`config.mk`:
```
export PLATFORM = asap7
export DESIGN_NAME = rob_commit_unit
export DESIGN_NICKNAME = d
export VERILOG_FILES = /design/src/rtl/rob_commit_unit.sv
export SDC_FILE = /design/constraint.sdc
export NUM_CORES = 1
export LEC_CHECK = 0
export ABC_AREA = 1
export BUFFER_PORTS_ARGS = -buffer_cell BUFx2_ASAP7_75t_R
export CAP_MARGIN = 15
export CELL_PAD_IN_SITES_DETAIL_PLACEMENT = 0
export CELL_PAD_IN_SITES_GLOBAL_PLACEMENT = 1
export CORE_MARGIN = 0.75
export CORE_UTILIZATION = 45
export CORNER = BC
export DETAILED_ROUTE_END_ITERATION = 12
export MAX_ROUTING_LAYER = M5
export PLACE_DENSITY_LB_ADDON = 0.15
export SYNTH_ARGS = -nofsm -noshare
export SYNTH_HDL_FRONTEND = slang
export SYNTH_SLANG_ARGS = --single-unit
export TNS_END_PERCENT = 50
```
`constraint.sdc`:
```
# times in ps, capacitances in fF
create_clock -name clk -period 380 [get_ports clk]
set_input_delay 57 -clock clk [delete_from_list [all_inputs] [get_ports clk]]
set_output_delay 57 -clock clk [all_outputs]
set_load 1 [all_outputs]
```
`src/rtl/rob_commit_unit.sv`:
```
// Reorder buffer: dual dispatch allocation, dual CDB capture, dual in-order retirement to the register file.
// Optional `ROB_FORWARD_EN adds two dispatch-time operand read ports (fwd_tag_* -> fwd_ready_*/fwd_data_*).
module rob_commit_unit #(
  parameter int DW    = 32,
  parameter int TAG_W = 4
) (
  input  logic             clk,
  input  logic             rst,
  input  logic             flush,
  input  logic             alloc_a,
  input  logic             alloc_b,
  input  logic [4:0]       alloc_rd_a,
  input  logic [4:0]       alloc_rd_b,
  output logic             alloc_rdy_a,
  output logic             alloc_rdy_b,
  output logic             wlwta,
  output logic             wlwtb,
  output logic [4:0]       wlwt_wna,
  output logic [4:0]       wlwt_wnb,
  output logic [TAG_W-1:0] wlwt_ROB_index_a,
  output logic [TAG_W-1:0] wlwt_ROB_index_b,
  input  logic             cdb_v_a,
  input  logic             cdb_v_b,
  input  logic [TAG_W-1:0] cdb_tag_a,
  input  logic [TAG_W-1:0] cdb_tag_b,
  input  logic [DW-1:0]    cdb_data_a,
  input  logic [DW-1:0]    cdb_data_b,
  output logic             wea,
  output logic             web,
  output logic [4:0]       wna,
  output logic [4:0]       wnb,
  output logic [TAG_W-1:0] ROB_index_wta,
  output logic [TAG_W-1:0] ROB_index_wtb,
  output logic [DW-1:0]    dataina,
  output logic [DW-1:0]    datainb,
`ifdef ROB_FORWARD_EN
  input  logic [TAG_W-1:0] fwd_tag_a,
  input  logic [TAG_W-1:0] fwd_tag_b,
  output logic             fwd_ready_a,
  output logic             fwd_ready_b,
  output logic [DW-1:0]    fwd_data_a,
  output logic [DW-1:0]    fwd_data_b,
`endif
  output logic [TAG_W-1:0] rob_count
);

  localparam int N = 2 ** TAG_W;
  localparam logic [TAG_W-1:0] LAST = TAG_W'(N - 1);

  // Tag 0 means "no producer", so pointers cycle through 1..LAST only.
  function automatic logic [TAG_W-1:0] ptr_inc(input logic [TAG_W-1:0] p);
    return (p == LAST) ? TAG_W'(1) : p + TAG_W'(1);
  endfunction

  logic [N-1:0]     r_valid;
  logic [N-1:0]     r_done;
  logic [4:0]       r_rd   [N];
  logic [DW-1:0]    r_data [N];
  logic [TAG_W-1:0] r_head;
  logic [TAG_W-1:0] r_tail;
  logic [TAG_W-1:0] r_count;

  logic [N-1:0]     w_valid_next;
  logic [N-1:0]     w_done_next;
  logic [N-1:0]     w_alloc_we;
  logic [N-1:0]     w_wr_a;
  logic [N-1:0]     w_wr_b;
  logic [4:0]       w_alloc_rd [N];

  logic             w_rdy_a;
  logic             w_rdy_b;
  logic             w_acc_a;
  logic             w_acc_b;
  logic [TAG_W-1:0] w_tail_p1;
  logic [TAG_W-1:0] w_tag_b;
  logic [TAG_W-1:0] w_head_p1;
  logic             w_commit_a;
  logic             w_commit_b;
  logic             w_cdb_a;
  logic             w_cdb_b;
  logic [TAG_W-1:0] w_head_next;
  logic [TAG_W-1:0] w_tail_next;
  logic [TAG_W-1:0] w_count_next;

  // Grants look only at the registered count, so entries retiring this cycle are not reused until next cycle.
  assign w_rdy_a   = !flush && (r_count <= TAG_W'(N - 2));
  assign w_rdy_b   = !flush && (r_count <= TAG_W'(N - 3));
  assign w_acc_a   = alloc_a && w_rdy_a;
  assign w_acc_b   = alloc_a && alloc_b && w_rdy_b;
  assign w_tail_p1 = ptr_inc(r_tail);
  assign w_tag_b   = w_acc_a ? w_tail_p1 : r_tail;

  assign w_head_p1  = ptr_inc(r_head);
  assign w_commit_a = !flush && r_valid[r_head] && r_done[r_head];
  assign w_commit_b = w_commit_a && r_valid[w_head_p1] && r_done[w_head_p1];

  assign w_cdb_a = cdb_v_a && !flush;
  assign w_cdb_b = cdb_v_b && !flush;

  assign w_head_next  = w_commit_b ? ptr_inc(w_head_p1) : (w_commit_a ? w_head_p1 : r_head);
  assign w_tail_next  = w_acc_b ? ptr_inc(w_tag_b) : (w_acc_a ? w_tail_p1 : r_tail);
  assign w_count_next = r_count + TAG_W'(w_acc_a) + TAG_W'(w_acc_b)
                      - TAG_W'(w_commit_a) - TAG_W'(w_commit_b);

  genvar gi;
  generate
    for (gi = 0; gi < N; gi++) begin : g_entry
      if (gi == 0) begin : g_null
        assign w_valid_next[gi] = 1'b0;
        assign w_done_next[gi]  = 1'b0;
        assign w_alloc_we[gi]   = 1'b0;
        assign w_wr_a[gi]       = 1'b0;
        assign w_wr_b[gi]       = 1'b0;
        assign w_alloc_rd[gi]   = 5'd0;
      end else begin : g_live
        logic w_hit_a;
        logic w_hit_b;
        logic w_hit_commit;
        assign w_hit_a      = w_acc_a && (r_tail == TAG_W'(gi));
        assign w_hit_b      = w_acc_b && (w_tag_b == TAG_W'(gi));
        assign w_hit_commit = (w_commit_a && (r_head == TAG_W'(gi)))
                           || (w_commit_b && (w_head_p1 == TAG_W'(gi)));
        assign w_wr_a[gi]     = w_cdb_a && (cdb_tag_a == TAG_W'(gi)) && r_valid[gi];
        assign w_wr_b[gi]     = w_cdb_b && (cdb_tag_b == TAG_W'(gi)) && r_valid[gi];
        assign w_alloc_we[gi] = w_hit_a || w_hit_b;
        assign w_alloc_rd[gi] = w_hit_a ? alloc_rd_a : alloc_rd_b;
        assign w_valid_next[gi] = flush ? 1'b0 :
                                  w_alloc_we[gi] ? 1'b1 :
                                  w_hit_commit ? 1'b0 : r_valid[gi];
        assign w_done_next[gi]  = flush ? 1'b0 :
                                  (w_alloc_we[gi] || w_hit_commit) ? 1'b0 :
                                  (r_done[gi] || w_wr_a[gi] || w_wr_b[gi]);
      end
    end
  endgenerate

  always_ff @(posedge clk or posedge rst) begin
    if (rst) begin
      r_valid <= '0;
      r_done  <= '0;
      r_head  <= TAG_W'(1);
      r_tail  <= TAG_W'(1);
      r_count <= '0;
    end else begin
      r_valid <= w_valid_next;
      r_done  <= w_done_next;
      if (flush) begin
        r_head  <= TAG_W'(1);
        r_tail  <= TAG_W'(1);
        r_count <= '0;
      end else begin
        r_head  <= w_head_next;
        r_tail  <= w_tail_next;
        r_count <= w_count_next;
      end
    end
  end

  // Payload needs no reset: it is only observed through valid/done-qualified paths.
  always_ff @(posedge clk) begin
    for (int i = 0; i < N; i++) begin
      if (w_alloc_we[i]) r_rd[i] <= w_alloc_rd[i];
      if (w_wr_b[i]) r_data[i] <= cdb_data_b;
      else if (w_wr_a[i]) r_data[i] <= cdb_data_a;
    end
  end

  assign alloc_rdy_a      = w_rdy_a;
  assign alloc_rdy_b      = w_rdy_b;
  assign wlwta            = w_acc_a && (alloc_rd_a != 5'd0);
  assign wlwtb            = w_acc_b && (alloc_rd_b != 5'd0);
  assign wlwt_wna         = w_acc_a ? alloc_rd_a : 5'd0;
  assign wlwt_wnb         = w_acc_b ? alloc_rd_b : 5'd0;
  assign wlwt_ROB_index_a = w_acc_a ? r_tail : '0;
  assign wlwt_ROB_index_b = w_acc_b ? w_tag_b : '0;

  assign wea           = w_commit_a && (r_rd[r_head] != 5'd0);
  assign web           = w_commit_b && (r_rd[w_head_p1] != 5'd0);
  assign wna           = w_commit_a ? r_rd[r_head] : 5'd0;
  assign wnb           = w_commit_b ? r_rd[w_head_p1] : 5'd0;
  assign ROB_index_wta = w_commit_a ? r_head : '0;
  assign ROB_index_wtb = w_commit_b ? w_head_p1 : '0;
  assign dataina       = w_commit_a ? r_data[r_head] : '0;
  assign datainb       = w_commit_b ? r_data[w_head_p1] : '0;
  assign rob_count     = r_count;

`ifdef ROB_FORWARD_EN
  // Entry 0 is never valid, so a tag-0 lookup naturally reports not ready.
  assign fwd_ready_a = r_valid[fwd_tag_a] && r_done[fwd_tag_a];
  assign fwd_ready_b = r_valid[fwd_tag_b] && r_done[fwd_tag_b];
  assign fwd_data_a  = fwd_ready_a ? r_data[fwd_tag_a] : '0;
  assign fwd_data_b  = fwd_ready_b ? r_data[fwd_tag_b] : '0;
`endif

endmodule

```
### After elaboration in Yosys (flattened, before gate mapping)

Memories as Yosys holds them, arrays and structs flattened.
Cells that the tools add are included.

* flip-flop bits (word level): 42
* memory bits (writable): 592
* input port bits: 89
* output and inout port bits: 110
* memories: 2

Memories
* r_data: depth 16, bits a word 32, read ports 2, clocked after memory_dff 0, wr ports 15, line 58 `logic [DW-1:0] r_data [N];`
* r_rd: depth 16, bits a word 5, read ports 2, clocked after memory_dff 0, wr ports 3, line 57 `logic [4:0] r_rd [N];`

* add/subtract/negate cells: 8
* $lt $le $gt $ge: 4
* eq/ne operators: 90
* mux-type cells: 275
* bitwise gates (word level): 15
* reduce and logical (&&, ||, !) cells: 243

Operators with widths (number)
* 2-to-1 mux 32 bit: 17
* 2-to-1 mux 1 bit: 196
* equality test 4 bit, second input constant: 48
* 2-to-1 mux 5 bit: 31
* logical AND 1 bit: 135
* 2-to-1 mux 4 bit: 27
* equality test 4 x 3 -> 1 bit, second input constant: 24
* logical OR 1 bit: 75
* OR reduction 5 bit: 12
* equality test 4 x 2 -> 1 bit, second input constant: 12
* nonzero test 3 bit: 16
* equality test 4 x 1 -> 1 bit, second input constant: 6
* nonzero test 5 bit: 4
* adder 4 x 1 -> 4 bit, second input constant: 4
* binary-select mux 1 bit (select 4 bit): 4
* OR 1 bit: 15
* less-than comparator 4 x 5 -> 1 bit, second input constant: 2
* adder 4 x 1 -> 4 bit: 2
* less-or-equal comparator 4 bit, second input constant: 2
* subtractor 4 x 1 -> 4 bit: 2
* logical NOT 1 bit: 1

### Logic depth before layout (Yosys ltp)

Gate-level depths: netlist of run 1.

* word-level depth: 16
* mapped depth: 17
* depth with buffers taken out: 16

### Worst setup path after synthesis of run 1

OpenSTA, ideal clock, no wires.

* kind: flip-flop to flip-flop
* from: register r_head[1]
* to: register r_count[3], in the netlist rob_count[3]
* setup time: 14.7 ps
* arrival time: 326.1 ps
* required time: 365.3 ps
* slack: 39.2 ps
* cell stages (with the launch flop): 18
* clock period less this slack: 340.8 ps
* cells stage by stage: DFFASRHQNx1 INVx2 BUFx3 NOR2x2 NAND2x1 NAND2x1 OAI21x1 NAND2x1 NOR2x1 NOR2x2 OAI21x1 XOR2x2 FAx1 OR2x2 FAx1 NAND2x1 AND2x2 OA21x2

* word-level cells in the longest chain between the ends: 8
* elaborated cells between the ends (all ways): 18
* those cells by class: add/sub: 3; eq/ne: 1; mux: 10; reduce/logical: 4

RTL lines
* start, declared: line 59 `logic [TAG_W-1:0] r_head;`
* start signal, assigned: line 152 `r_head <= w_head_next;`
* adder 4 x 1 -> 4 bit, or another cell as far along: line 52 `return (p == LAST) ? TAG_W'(1) : p + TAG_W'(1);`
* 2-to-1 mux 4 bit / 2-to-1 mux 1 bit (equally long branches): line 52, 94
* binary-select mux 1 bit (select 4 bit) / logical AND 1 bit (equally long branches): line 95, 94
* 2-to-1 mux 1 bit (implied by the code) / logical AND 1 bit (equally long branches): line 95, 94
* logical AND 1 bit (2 in series): line 95 `assign w_commit_b = w_commit_a && r_valid[w_head_p1] && r_done[w_head_p1];`
* subtractor 4 x 1 -> 4 bit *: line 103 `- TAG_W'(w_commit_a) - TAG_W'(w_commit_b);`
* 2-to-1 mux 4 bit *: line 147 `if (flush) begin`
* end signal, assigned: line 154 `r_count <= w_count_next;`
* end, declared: line 61 `logic [TAG_W-1:0] r_count;`

Every way passes the cells marked *; elsewhere a longest branch is shown, timed or not. The select of a mux whose other input is x is not followed.
A chain may end at the register's enable or synchronous reset.

### Worst setup path after layout of run 1

* from: register r_head[2]
* to: output datainb[9]

* word-level cells in the longest chain between the ends: 7
* elaborated cells between the ends (all ways): 17
* those cells by class: add/sub: 1; eq/ne: 1; mux: 10; reduce/logical: 4; memory: 1

RTL lines
* adder 4 x 1 -> 4 bit, or another cell as far along: line 52
* 2-to-1 mux 4 bit / 2-to-1 mux 1 bit (equally long branches): line 52, 94
* binary-select mux 1 bit (select 4 bit) / logical AND 1 bit (equally long branches): line 95, 94
* 2-to-1 mux 1 bit (implied by the code) / logical AND 1 bit (equally long branches): line 95, 94
* logical AND 1 bit (2 in series): line 95
* 2-to-1 mux 32 bit *: line 184 `assign datainb = w_commit_b ? r_data[w_head_p1] : '0;`
* end, declared: line 35 `output logic [DW-1:0] datainb,`

Marks and branches as above.

==> metrics.csv, run 1 <==
stage,metric,value,unit
placement,PortBufs,198,
clock_network,CTS tree,built,
setup_path,startpoint types,flop,
setup_path,CP peak stage delay,47,ps
drt,initial drt markers,1602,
logic_synthesis,Cells after Synth,4599,
pwr,pwr dens,9850,mW/mm^2
placement,hpwl dp,12.8,mm
timing,Tightest Pin Transition,151,ps
die,Die ar.,0.00133,sq mm
timing,Tmin final,434,ps
clock_network,H-Tree Depth,2,
logic_synthesis,top_reg_cell synth,DFFHQNx1,
clock_network,"Reg clk slew, reported paths",19,ps
global_route,largest net degree at the start of global routing,76,
placement,Place WS,2.99,ps
setup_path,element type at the critical path end,output port,
drt,wire length per cell,4.24,um
timing,post-route setup slack,-53.7,ps
logic_synthesis,"FF+latch count, synth",597,
cells_and_area,cell area after layout,592,sq um
drt,final wirelength,21.3,mm
logic_synthesis,synth warn,3,
hold_path,Hold Crit Class,in -> reg,
drt,Via density,9.73,
timing,Final Hold Fails,0,
setup_path,"Arr. time, crit path",377,ps
placement,# placed instances,4915,
logic_synthesis,Area contributors post-synth,"DFFHQNx1 (29%), AO21x1 (11%), AO221x1 (10%)",
setup_path,Crit Path Max Fanout,55,
die,# IOs,199,
timing,Slew headroom,0.530,
global_route,total grt overflow,0,
cells_and_area,Area growth syn-to-layout,7.42,%
logic_synthesis,most instantiated cells after synthesis,"AO21x1 (703), INVx1 (629), DFFHQNx1 (555)",
pwr,Pleak,412,nW
logic_synthesis,largest area contributor in the netlist,DFFHQNx1,
clock_network,Bufs on Longest Clock Path,3,
die,die height,36.5,um
timing,RSZ-0062 raised after global routing,true,
pwr,VDD IR-drop max,5.02,mV
logic_synthesis,top-count cell post-synth,AO21x1,
drt,drt pass-1 iters,4,
timing,fin. max-slew vios,0,
die,Die X,36.5,um
cells_and_area,Fillers,6596,
clock_network,CTS Root Cell,BUFx8,
setup_path,Crit-path slowest cell,DFFASRHQNx1,
cells_and_area,Layout Cells excl Fill,5035,
drt,residual DRC count,0,
cells_and_area,final core occ,0.486,
hold_path,Hold Crit Start,cdb_data_a[9],
die,Initial Utilization,0.452,
cells_and_area,antenna cells,0,
global_route,first-pass GRT wire length,28.5,mm
timing,final setup vio count,78,
global_route,number of global-route vias before repair,39000,
timing,fmax,2310,MHz
setup_path,crit path kind,reg -> out,
logic_synthesis,synthesized area,551,sq um
setup_path,"Critical Path, Cell by Cell","BUFx3, NOR2x2, AOI21x1, BUFx6f, INVx8, BUFx12f, OA21x2, OA21x2, OA21x2, OA21x2, AO22x1, BUFx2",
setup_path,most numerous cell on the critical path,OA21x2,
flow_run,MaxCap Viol Count,0,
clock_network,Num Clock Sinks,597,
setup_path,CP bufs+invs,5,
setup_path,required time of the critical path,323,ps
placement,Post-DP Area,565,sq um
logic_synthesis,Synth top area share,0.294,
logic_synthesis,Synth Area per Inst,0.120,sq um
timing,fin crit share,1.14,
setup_path,Critical R2R Launch,r_head[2],
drt,Via Count,49000,
drt,Post-DRT Antenna Nets,0,
outcome,status,"finished, violations left",
cells_and_area,# nets final,4778,
cells_and_area,share of cells above drive strength 1,0.234,
setup_path,CP Launch Point,r_head[2],
clock_network,TritonCTS Buffers,35,
timing,Clock Skew,8.33,ps
die,Core ar.,0.00122,sq mm
placement,GP Congestion,0.682,
clock_network,"Clk Latency, worst-skew pair",76,ps
logic_synthesis,register area share after synthesis,0.322,
die,row cnt,129,
setup_path,cell family with most CP delay,compound AO/OA/AOI/OAI gates,
timing,hold slack,6.33,ps
logic_synthesis,Async SR Flop Fraction,0.0704,
outcome,failing checks,negative setup slack,
global_route,GR Util All Layers,0.236,
logic_synthesis,unique cell type count in the Yosys netlist,46,
## area by class of cell
| cell class | instances | area, sq um | share of cell area |
|---|---|---|---|
| multi-input cells | 2913 | 313 | 0.528 |
| flip-flops and latches | 597 | 178 | 0.300 |
| repair buffers | 452 | 46.5 | 0.0786 |
| inverters | 644 | 28.8 | 0.0487 |
| clock buffers | 48 | 13.5 | 0.0229 |
| well taps | 323 | 9.42 | 0.0159 |
| tie cells | 42 | 1.84 | 0.00310 |
| clock inverters | 14 | 1.25 | 0.00212 |
| repair inverters | 2 | 0.204 | 0.000345 |
## final timing paths
check                                end  slack, ps  cells after the start
max in group asynchronous      r_head[0]        266                      5
hold reg to reg               r_valid[3]         39                      1
setup reg to reg            rob_count[3]         19                     19
hold / removal             r_data[11][9]          6                      2
min in group asynchronous   rob_count[0]         17                      4
setup / recovery              datainb[9]        -54                     12
## worst reg2reg max path, stage delays in order (launching register included)
cell and delay (ps):
DFFASRHQNx1 47, BUFx3 19, NOR2x2 10, AOI21x1 10, BUFx6f 17, BUFx6f 20, AND2x4 15, NOR2x2 7
NOR2x1 9, NOR2x1 9, NOR2x1 12, BUFx3 16, OAI21x1 17, XOR2x2 30, FAx1 19, OR2x2 23
FAx1 19, NAND2x1 14, AND2x2 15, OA21x2 15
## sequential cells by signal (all words and copies together), names as in the netlist
name,cells
r_data,480
r_head,4
r_valid,15
r_rd,75
r_done,15
rob_count,4
r_tail,4
## metal layers
| metal | up-vias | global-route usage | routed length [um] |
|---|---|---|---|
| M1 | 16300 | - | - |
| M2 | 27400 | 0.456 | 7910 |
| M3 | 4852 | 0.355 | 9790 |
| M4 | 404 | 0.0466 | 3190 |
| M5 | 0 | 0.0241 | 452 |
| M6 | 0 | - | 0 |
| M7 | - | - | 0 |
## per-stage QoR
step                      setup TNS (ps)  total power [W]
final                              -2073          0.00583
after global routing               -2843          0.00594
after CTS                          -2045          0.00581
after detailed placement               0          0.00393
after global placement                 0          0.00393
after floorplan                        0          0.00377
## report_power, final
| part | switching (W) | internal [W] | leakage, nW |
|---|---|---|---|
| sequential | 0.000180 | 0.00269 | 93.3 |
| clock | 0.000933 | 0.00102 | 14.2 |
| combinational | 0.000506 | 0.000504 | 304 |
## cells by family (layout without fill, tap and decap cells)
logic type | count (synthesis) | in the layout | synth area share
other | 1 | 42 | 0.0000794
buffers and inverters | 1088 | 1160 | 0.112
XOR/XNOR | 10 | 10 | 0.00291
adder cells (fa/ha/maj) | 2 | 2 | 0.000741
AO/OA/AOI/OAI | 2040 | 2040 | 0.421
AND/OR/NAND/NOR | 861 | 861 | 0.141
flip-flops | 597 | 597 | 0.322
## placed cells by master, fill, tap and decap left out, types with 19 or more instances in the layout
master	n
DFFASRHQNx1	42
TIEHIx1	42
AND2x2	125
INVx1	622
AO21x1	702
OA21x2	324
BUFx16f	35
AOI211x1	19
BUFx4f	20
DFFHQNx1	555
BUFx12f	20
BUFx6f	63
NOR2x1	464
AO221x1	379
NAND2x1	120
OAI21x1	85
AO32x1	19
OA211x2	28
AO22x1	381
AND3x1	76
AOI21x1	46
BUFx2	188
BUFx3	153
## what timing repair did
item / CTS / global route
gates resized for setup: 106 / 58
endpoints found under the hold margin: 16 / 2
setup buffers: 25 / 15
gates cloned: 4 / 5
pin swaps: 22 / 42
setup endpoints to repair: 84 / 84
hold buffers: 8 / 1
Note: power is estimated with default switching activity, not from simulation.
==> run 2: changes to the inputs <==
CORE_UTILIZATION = 49   (was 45)
PLACE_DENSITY = 0.81   (was default)
PLACE_DENSITY_LB_ADDON = default   (was 0.15)
==> run 2 against run 1 <==
  * The run still ends with negative setup slack unresolved
  * Setup slack worse by 5.2 ps
  * Total power is 0.37% lower
  * Die area shrank 7.8%
  * Design area increased by 0.48%
  * Register-to-register slack worse by 30 ps
  * Via count grew 0.44%
  * First-iteration DRC count is 1.2% lower
  * Critical endpoint is now web
==> metrics.csv, run 2 (synthesized netlist as in run 1, its figures left out) <==
stage,metric,value,unit
cells_and_area,Top reg by flops,r_data,
pwr,Pleak,417,nW
placement,GP Congestion,0.695,
pwr,pwr dens,9760,mW/mm^2
cells_and_area,Regs by FF count,"r_data (480), r_rd (75)",
global_route,number of global-route vias before repair,39900,
cells_and_area,cell area after layout,595,sq um
cells_and_area,# nets final,4798,
placement,Place WS,0.916,ps
die,# IOs,199,
clock_network,CTS tree,built,
timing,Tightest Pin Transition,153,ps
drt,M3 routed wirelength,9.38,mm
setup_path,required time of the critical path,323,ps
setup_path,element type at the critical path end,output port,
timing,post-route setup slack,-58.9,ps
drt,Via density,9.76,
placement,hpwl dp,12.2,mm
timing,fin. max-slew vios,0,
clock_network,"Reg clk slew, reported paths",19,ps
cells_and_area,share of cells above drive strength 1,0.242,
drt,drt pass-1 iters,6,
timing,hold slack,6.86,ps
drt,wire length per cell,4.07,um
outcome,failing checks,negative setup slack,
drt,residual DRC count,0,
timing,Slew headroom,0.522,
clock_network,"Clk Latency, worst-skew pair",77,ps
setup_path,most numerous cell on the critical path,NAND2x1,
global_route,first-pass GRT wire length,27.7,mm
clock_network,TritonCTS Buffers,35,
setup_path,Crit Path Max Fanout,51,
setup_path,startpoint types,flop,
cells_and_area,Area growth syn-to-layout,7.94,%
setup_path,Worst Reg-to-Reg Cells,23,
setup_path,CP peak stage delay,55,ps
clock_network,CTS Root Cell,BUFx8,
setup_path,"Arr. time, crit path",382,ps
drt,final wirelength,20.5,mm
drt,DR WL M4,3.91,mm
die,row cnt,123,
die,Core ar.,0.00111,sq mm
setup_path,crit path kind,reg -> out,
drt,M2 WL,6.50,mm
cells_and_area,max reg flops,480,
outcome,status,"finished, violations left",
global_route,total grt overflow,0,
placement,# placed instances,4891,
drt,Post-DRT Antenna Nets,0,
hold_path,Hold Crit Class,in -> reg,
timing,Clock Skew,8.55,ps
timing,RSZ-0062 raised after global routing,true,
clock_network,H-Tree Depth,2,
die,die height,35.0,um
setup_path,Crit-path slowest cell,DFFASRHQNx1,
pwr,overall power,0.00581,W
cells_and_area,antenna cells,0,
pwr,VDD IR-drop max,4.99,mV
cells_and_area,Fillers,5994,
timing,fin crit share,1.15,
timing,Final Hold Fails,0,
placement,PortBufs,198,
die,Die ar.,0.00123,sq mm
die,Die X,35.0,um
flow_run,MaxCap Viol Count,0,
cells_and_area,Layout Cells excl Fill,5039,
drt,initial drt markers,1582,
clock_network,Num Clock Sinks,597,
cells_and_area,"commonest cells after routing, fill and taps aside","AO21x1 (703), INVx1 (620), DFFHQNx1 (555)",
global_route,largest net degree at the start of global routing,79,
cells_and_area,"most common cell after layout, fill and taps aside",AO21x1,
global_route,GR Util All Layers,0.249,
timing,Tmin final,439,ps
drt,Via Count,49200,
placement,Post-DP Area,563,sq um
die,Initial Utilization,0.496,
hold_path,worst hold stages,2,
setup_path,"Critical Path, Cell by Cell","NOR2x2, AOI21x1, BUFx3, BUFx10, AND2x4, AO21x1, OA21x2, NAND2x1, NAND2x1, NAND2x1, NOR3x1, OAI21x1, BUFx3",
timing,fmax,2280,MHz
timing,final setup vio count,85,
clock_network,Bufs on Longest Clock Path,3,
[run 2: cell types whose count changed in the layout (fill, tap and decap cells not counted), moves of 3 or more]
cell     before  now
AO22x2        9   25
INVx3        16    7
AO22x1      381  365
BUFx2       188  153
BUFx12f      20   24
BUFx3       153  208
BUFx8         9    6
BUFx6f       63   74
BUFx24        5    1
AND2x2      125  120
AND2x4        8   13
[run 2: final timing paths]
path	from	end	slack [ps]
setup / recovery	r_head[2]	web	-59
hold / removal	cdb_data_b[26]	r_data[5][26]	7
setup reg to reg	r_head[0]	rob_count[3]	-11
hold reg to reg	r_valid[12]	r_valid[12]	40
max in group asynchronous	rst	r_valid[1]	284
min in group asynchronous	rst	rob_count[3]	14
[run 2: routing by layer]
metal  up-vias  share of wire  global-route usage
M1       16300              -                   -
M2       26800           0.32               0.441
M3        5471           0.46               0.372
M4         619           0.19              0.0852
M5           0          0.034              0.0389
M6           0              0                   -
M7           -              0                   -
[run 2: area by class of cell]
type,count,area [sq um],area share
clock buffers,55,13.7,0.0230
clock inverters,6,0.787,0.00132
inverters,644,29.0,0.0487
multi-input cells,2913,314,0.527
flip-flops and latches,597,178,0.299
well taps,308,8.98,0.0151
tie cells,42,1.84,0.00309
repair buffers,473,49.1,0.0825
repair inverters,1,0.0729,0.000123
[run 2: repair_timing]
| item | in CTS | in global routing |
|---|---|---|
| setup endpoints to repair | 85 | 85 |
| gates resized for setup | 162 | 98 |
| setup buffers | 52 | 13 |
| hold buffers | 11 | 0 |
| endpoints found under the hold margin | 17 | 0 |
| pin swaps | 39 | 34 |
| cloned | 10 | 2 |
[run 2: power breakdown]
group	switching, W	total (W)	internal (W)
clock network	0.000923	0.00192	0.00100
logic	0.000509	0.00101	0.000504
registers	0.000182	0.00287	0.00269
[run 2: stage by stage]
| stage | TNS, ps | utilization |
|---|---|---|
| 2_1_floorplan | 0 | - |
| 3_3_place_gp | 0 | 0.506 |
| 3_5_place_dp | 0 | 0.506 |
| 4_1_cts | -2220 | 0.531 |
| 5_1_grt | -4315 | 0.535 |
| 6_report | -3668 | 0.535 |
[run 2: critical path, delay by kind of cell, from the launching register on]
family          cells  cell delay (ps)
compound gates      4               69
buf+inv             3               63
simple gates        6               91
flops               1               55
==> run 3: changes to the inputs <==
SKIP_LAST_GASP = 1   (was default)
==> run 3 against run 2 <==
  * Fmax rose by 0.82%
  * Wire length decreased by 0.11%
  * Sequential cell count unchanged
  * Utilization decreased by 0.32 points
  * Sequential share of layout area grew 0.18 points
  * Setup slack better by 3.6 ps
  * Via count hardly changed
  * Clock-buffer cell count did not move
  * Critical path depth unchanged
  * The run still ends with negative setup slack unresolved
  * Worst hold slack got worse by 0.84 ps
==> metrics.csv, run 3 (synthesized netlist as in run 1, its figures left out) <==
stage,metric,value,unit
setup_path,startpoint types,flop,
setup_path,"Arr. time, crit path",378,ps
placement,PortBufs,198,
die,# IOs,199,
setup_path,Crit Path Max Fanout,16,
timing,fin crit share,1.15,
setup_path,R2R setup slack,-4,ps
setup_path,Crit-path slowest cell,DFFASRHQNx1,
clock_network,Num Clock Sinks,597,
drt,residual DRC count,0,
drt,final wirelength,20.5,mm
timing,post-route setup slack,-55.3,ps
cells_and_area,"most common cell after layout, fill and taps aside",AO21x1,
cells_and_area,share of cells above drive strength 1,0.239,
cells_and_area,Multi-input gate area,313,sq um
timing,fin. max-slew vios,0,
setup_path,required time of the critical path,323,ps
setup_path,Critical R2R Launch,r_head[0],
timing,hold slack,6.01,ps
hold_path,worst hold stages,2,
drt,initial drt markers,1668,
clock_network,CTS tree,built,
cells_and_area,antenna cells,0,
outcome,failing checks,negative setup slack,
drt,Post-DRT Antenna Nets,0,
placement,# placed instances,4891,
cells_and_area,FF/Latch Area,178,sq um
global_route,number of global-route vias before repair,40000,
drt,Via Count,49100,
hold_path,hold endpoint,r_data[4][19],
drt,Via density,9.76,
cells_and_area,Fillers,6014,
global_route,largest net degree at the start of global routing,79,
timing,sum of negative setup slack,-3612,ps
cells_and_area,Top reg by flops,r_data,
clock_network,CTS Root Cell,BUFx8,
cells_and_area,Layout Cells excl Fill,5038,
placement,hpwl dp,12.2,mm
pwr,Pleak,410,nW
setup_path,crit path kind,reg -> out,
die,Core ar.,0.00111,sq mm
timing,fmax,2300,MHz
setup_path,"Critical Path, Cell by Cell","BUFx6f, BUFx6f, XNOR2x2, INVx4, BUFx6f, BUFx6f, AO21x1, AO21x1, OA21x2, AO21x1, AO21x1, OAI22x1, BUFx3",
cells_and_area,max reg flops,480,
placement,GP Congestion,0.695,
hold_path,Hold Crit Start,cdb_data_b[19],
die,die height,35.0,um
timing,Tightest Pin Transition,151,ps
global_route,first-pass GRT wire length,27.7,mm
cells_and_area,# nets final,4797,
clock_network,"Clk Latency, worst-skew pair",77,ps
timing,Tmin final,435,ps
pwr,pwr dens,9810,mW/mm^2
setup_path,r2r endpoint,rob_count[3],
setup_path,Worst Reg-to-Reg Cells,21,
die,Initial Utilization,0.496,
clock_network,"Reg clk slew, reported paths",21,ps
global_route,GR Util All Layers,0.249,
drt,drt pass-1 iters,6,
global_route,total grt overflow,0,
clock_network,TritonCTS Buffers,35,
timing,RSZ-0062 raised after global routing,true,
flow_run,MaxCap Viol Count,0,
clock_network,H-Tree Depth,2,
cells_and_area,Area growth syn-to-layout,7.30,%
timing,Clock Skew,8.58,ps
setup_path,element type at the critical path end,output port,
outcome,status,"finished, violations left",
die,Die ar.,0.00123,sq mm
cells_and_area,Regs by FF count,"r_data (480), r_rd (75)",
pwr,VDD IR-drop max,4.99,mV
die,Die X,35.0,um
timing,final setup vio count,85,
drt,wire length per cell,4.06,um
timing,Final Hold Fails,0,
clock_network,Bufs on Longest Clock Path,3,
cells_and_area,"commonest cells after routing, fill and taps aside","AO21x1 (703), INVx1 (620), DFFHQNx1 (555)",
pwr,overall power,0.00580,W
timing,Slew headroom,0.528,
die,row cnt,123,
hold_path,Hold Crit Class,in -> reg,
setup_path,CP peak stage delay,48,ps
-- run 3: changes by cell type in the layout (fill, tap and decap cells not counted), moves of 2 or more --
cell and change:
BUFx6f -13, NOR2x2 -4, BUFx3 -22, AO22x2 -8, BUFx4f -4, BUFx4 +2
NOR2x1 +4, AND2x2 +11, BUFx12f -5, AO22x1 +8, BUFx2 +41, AND2x4 -11
-- run 3: worst max path at each step --
stage / cells past startpoint / to / from / slack (ps)
2_1_floorplan: 17 / rob_count[3] / r_head[1] / 39
3_3_place_gp: 16 / rob_count[3] / r_head[1] / 4
3_5_place_dp: 16 / rob_count[3] / r_head[1] / 0.9
4_1_cts: 12 / datainb[4] / r_head[0] / -44
5_1_grt: 16 / datainb[18] / r_head[0] / -63
6_report: 13 / datainb[15] / r_head[0] / -55
-- run 3: what timing repair did --
action                     4_1_cts  5_1_grt
gates resized for setup         97       60
hold endpoints to repair        17        0
pin swaps                       26       29
setup endpoints to repair       85       85
cloned                          10        2
hold buffers                    11        0
setup buffers                   52       12
-- run 3: cell type report --
type                       instances  area share
inverter                         644      0.0490
tap                              308      0.0152
multi-input combinational       2913       0.529
timing repair buffer             472      0.0789
clock buffer                      55      0.0231
tie                               42     0.00311
clock inverter                     6     0.00133
timing repair inverter             1    0.000123
sequential                       597       0.301
-- run 3: critical path: cells and delay by family (launching register included) --
kind            cells  cell delay [ps]
flops               1               48
buf+inv             6              107
xor+xnor            1               32
compound gates      6               96
-- run 3: per-stage QoR --
step | instance area [sq um] | setup slack, ps | util
floorplan | 553 | 39.2 | -
global route | 591 | -63.3 | 0.532
global placement | 563 | 3.90 | 0.506
detailed placement | 563 | 0.916 | 0.506
CTS | 588 | -44.3 | 0.529
finish | 591 | -55.3 | 0.532
-- run 3: power breakdown --
| group | total [W] | internal, W | switching, W |
|---|---|---|---|
| logic | 0.00101 | 0.000503 | 0.000505 |
| registers | 0.00287 | 0.00269 | 0.000182 |
| clock network | 0.00192 | 0.00100 | 0.000923 |
| total | 0.00580 | 0.00419 | 0.00161 |
-- run 3: metal layers --
layer	track usage	up-vias	wire [um]
M7	-	-	0
M5	0.0387	0	696
M2	0.439	26700	6490
M3	0.372	5495	9340
M4	0.0871	635	3940
M6	-	0	0
M1	-	16300	-
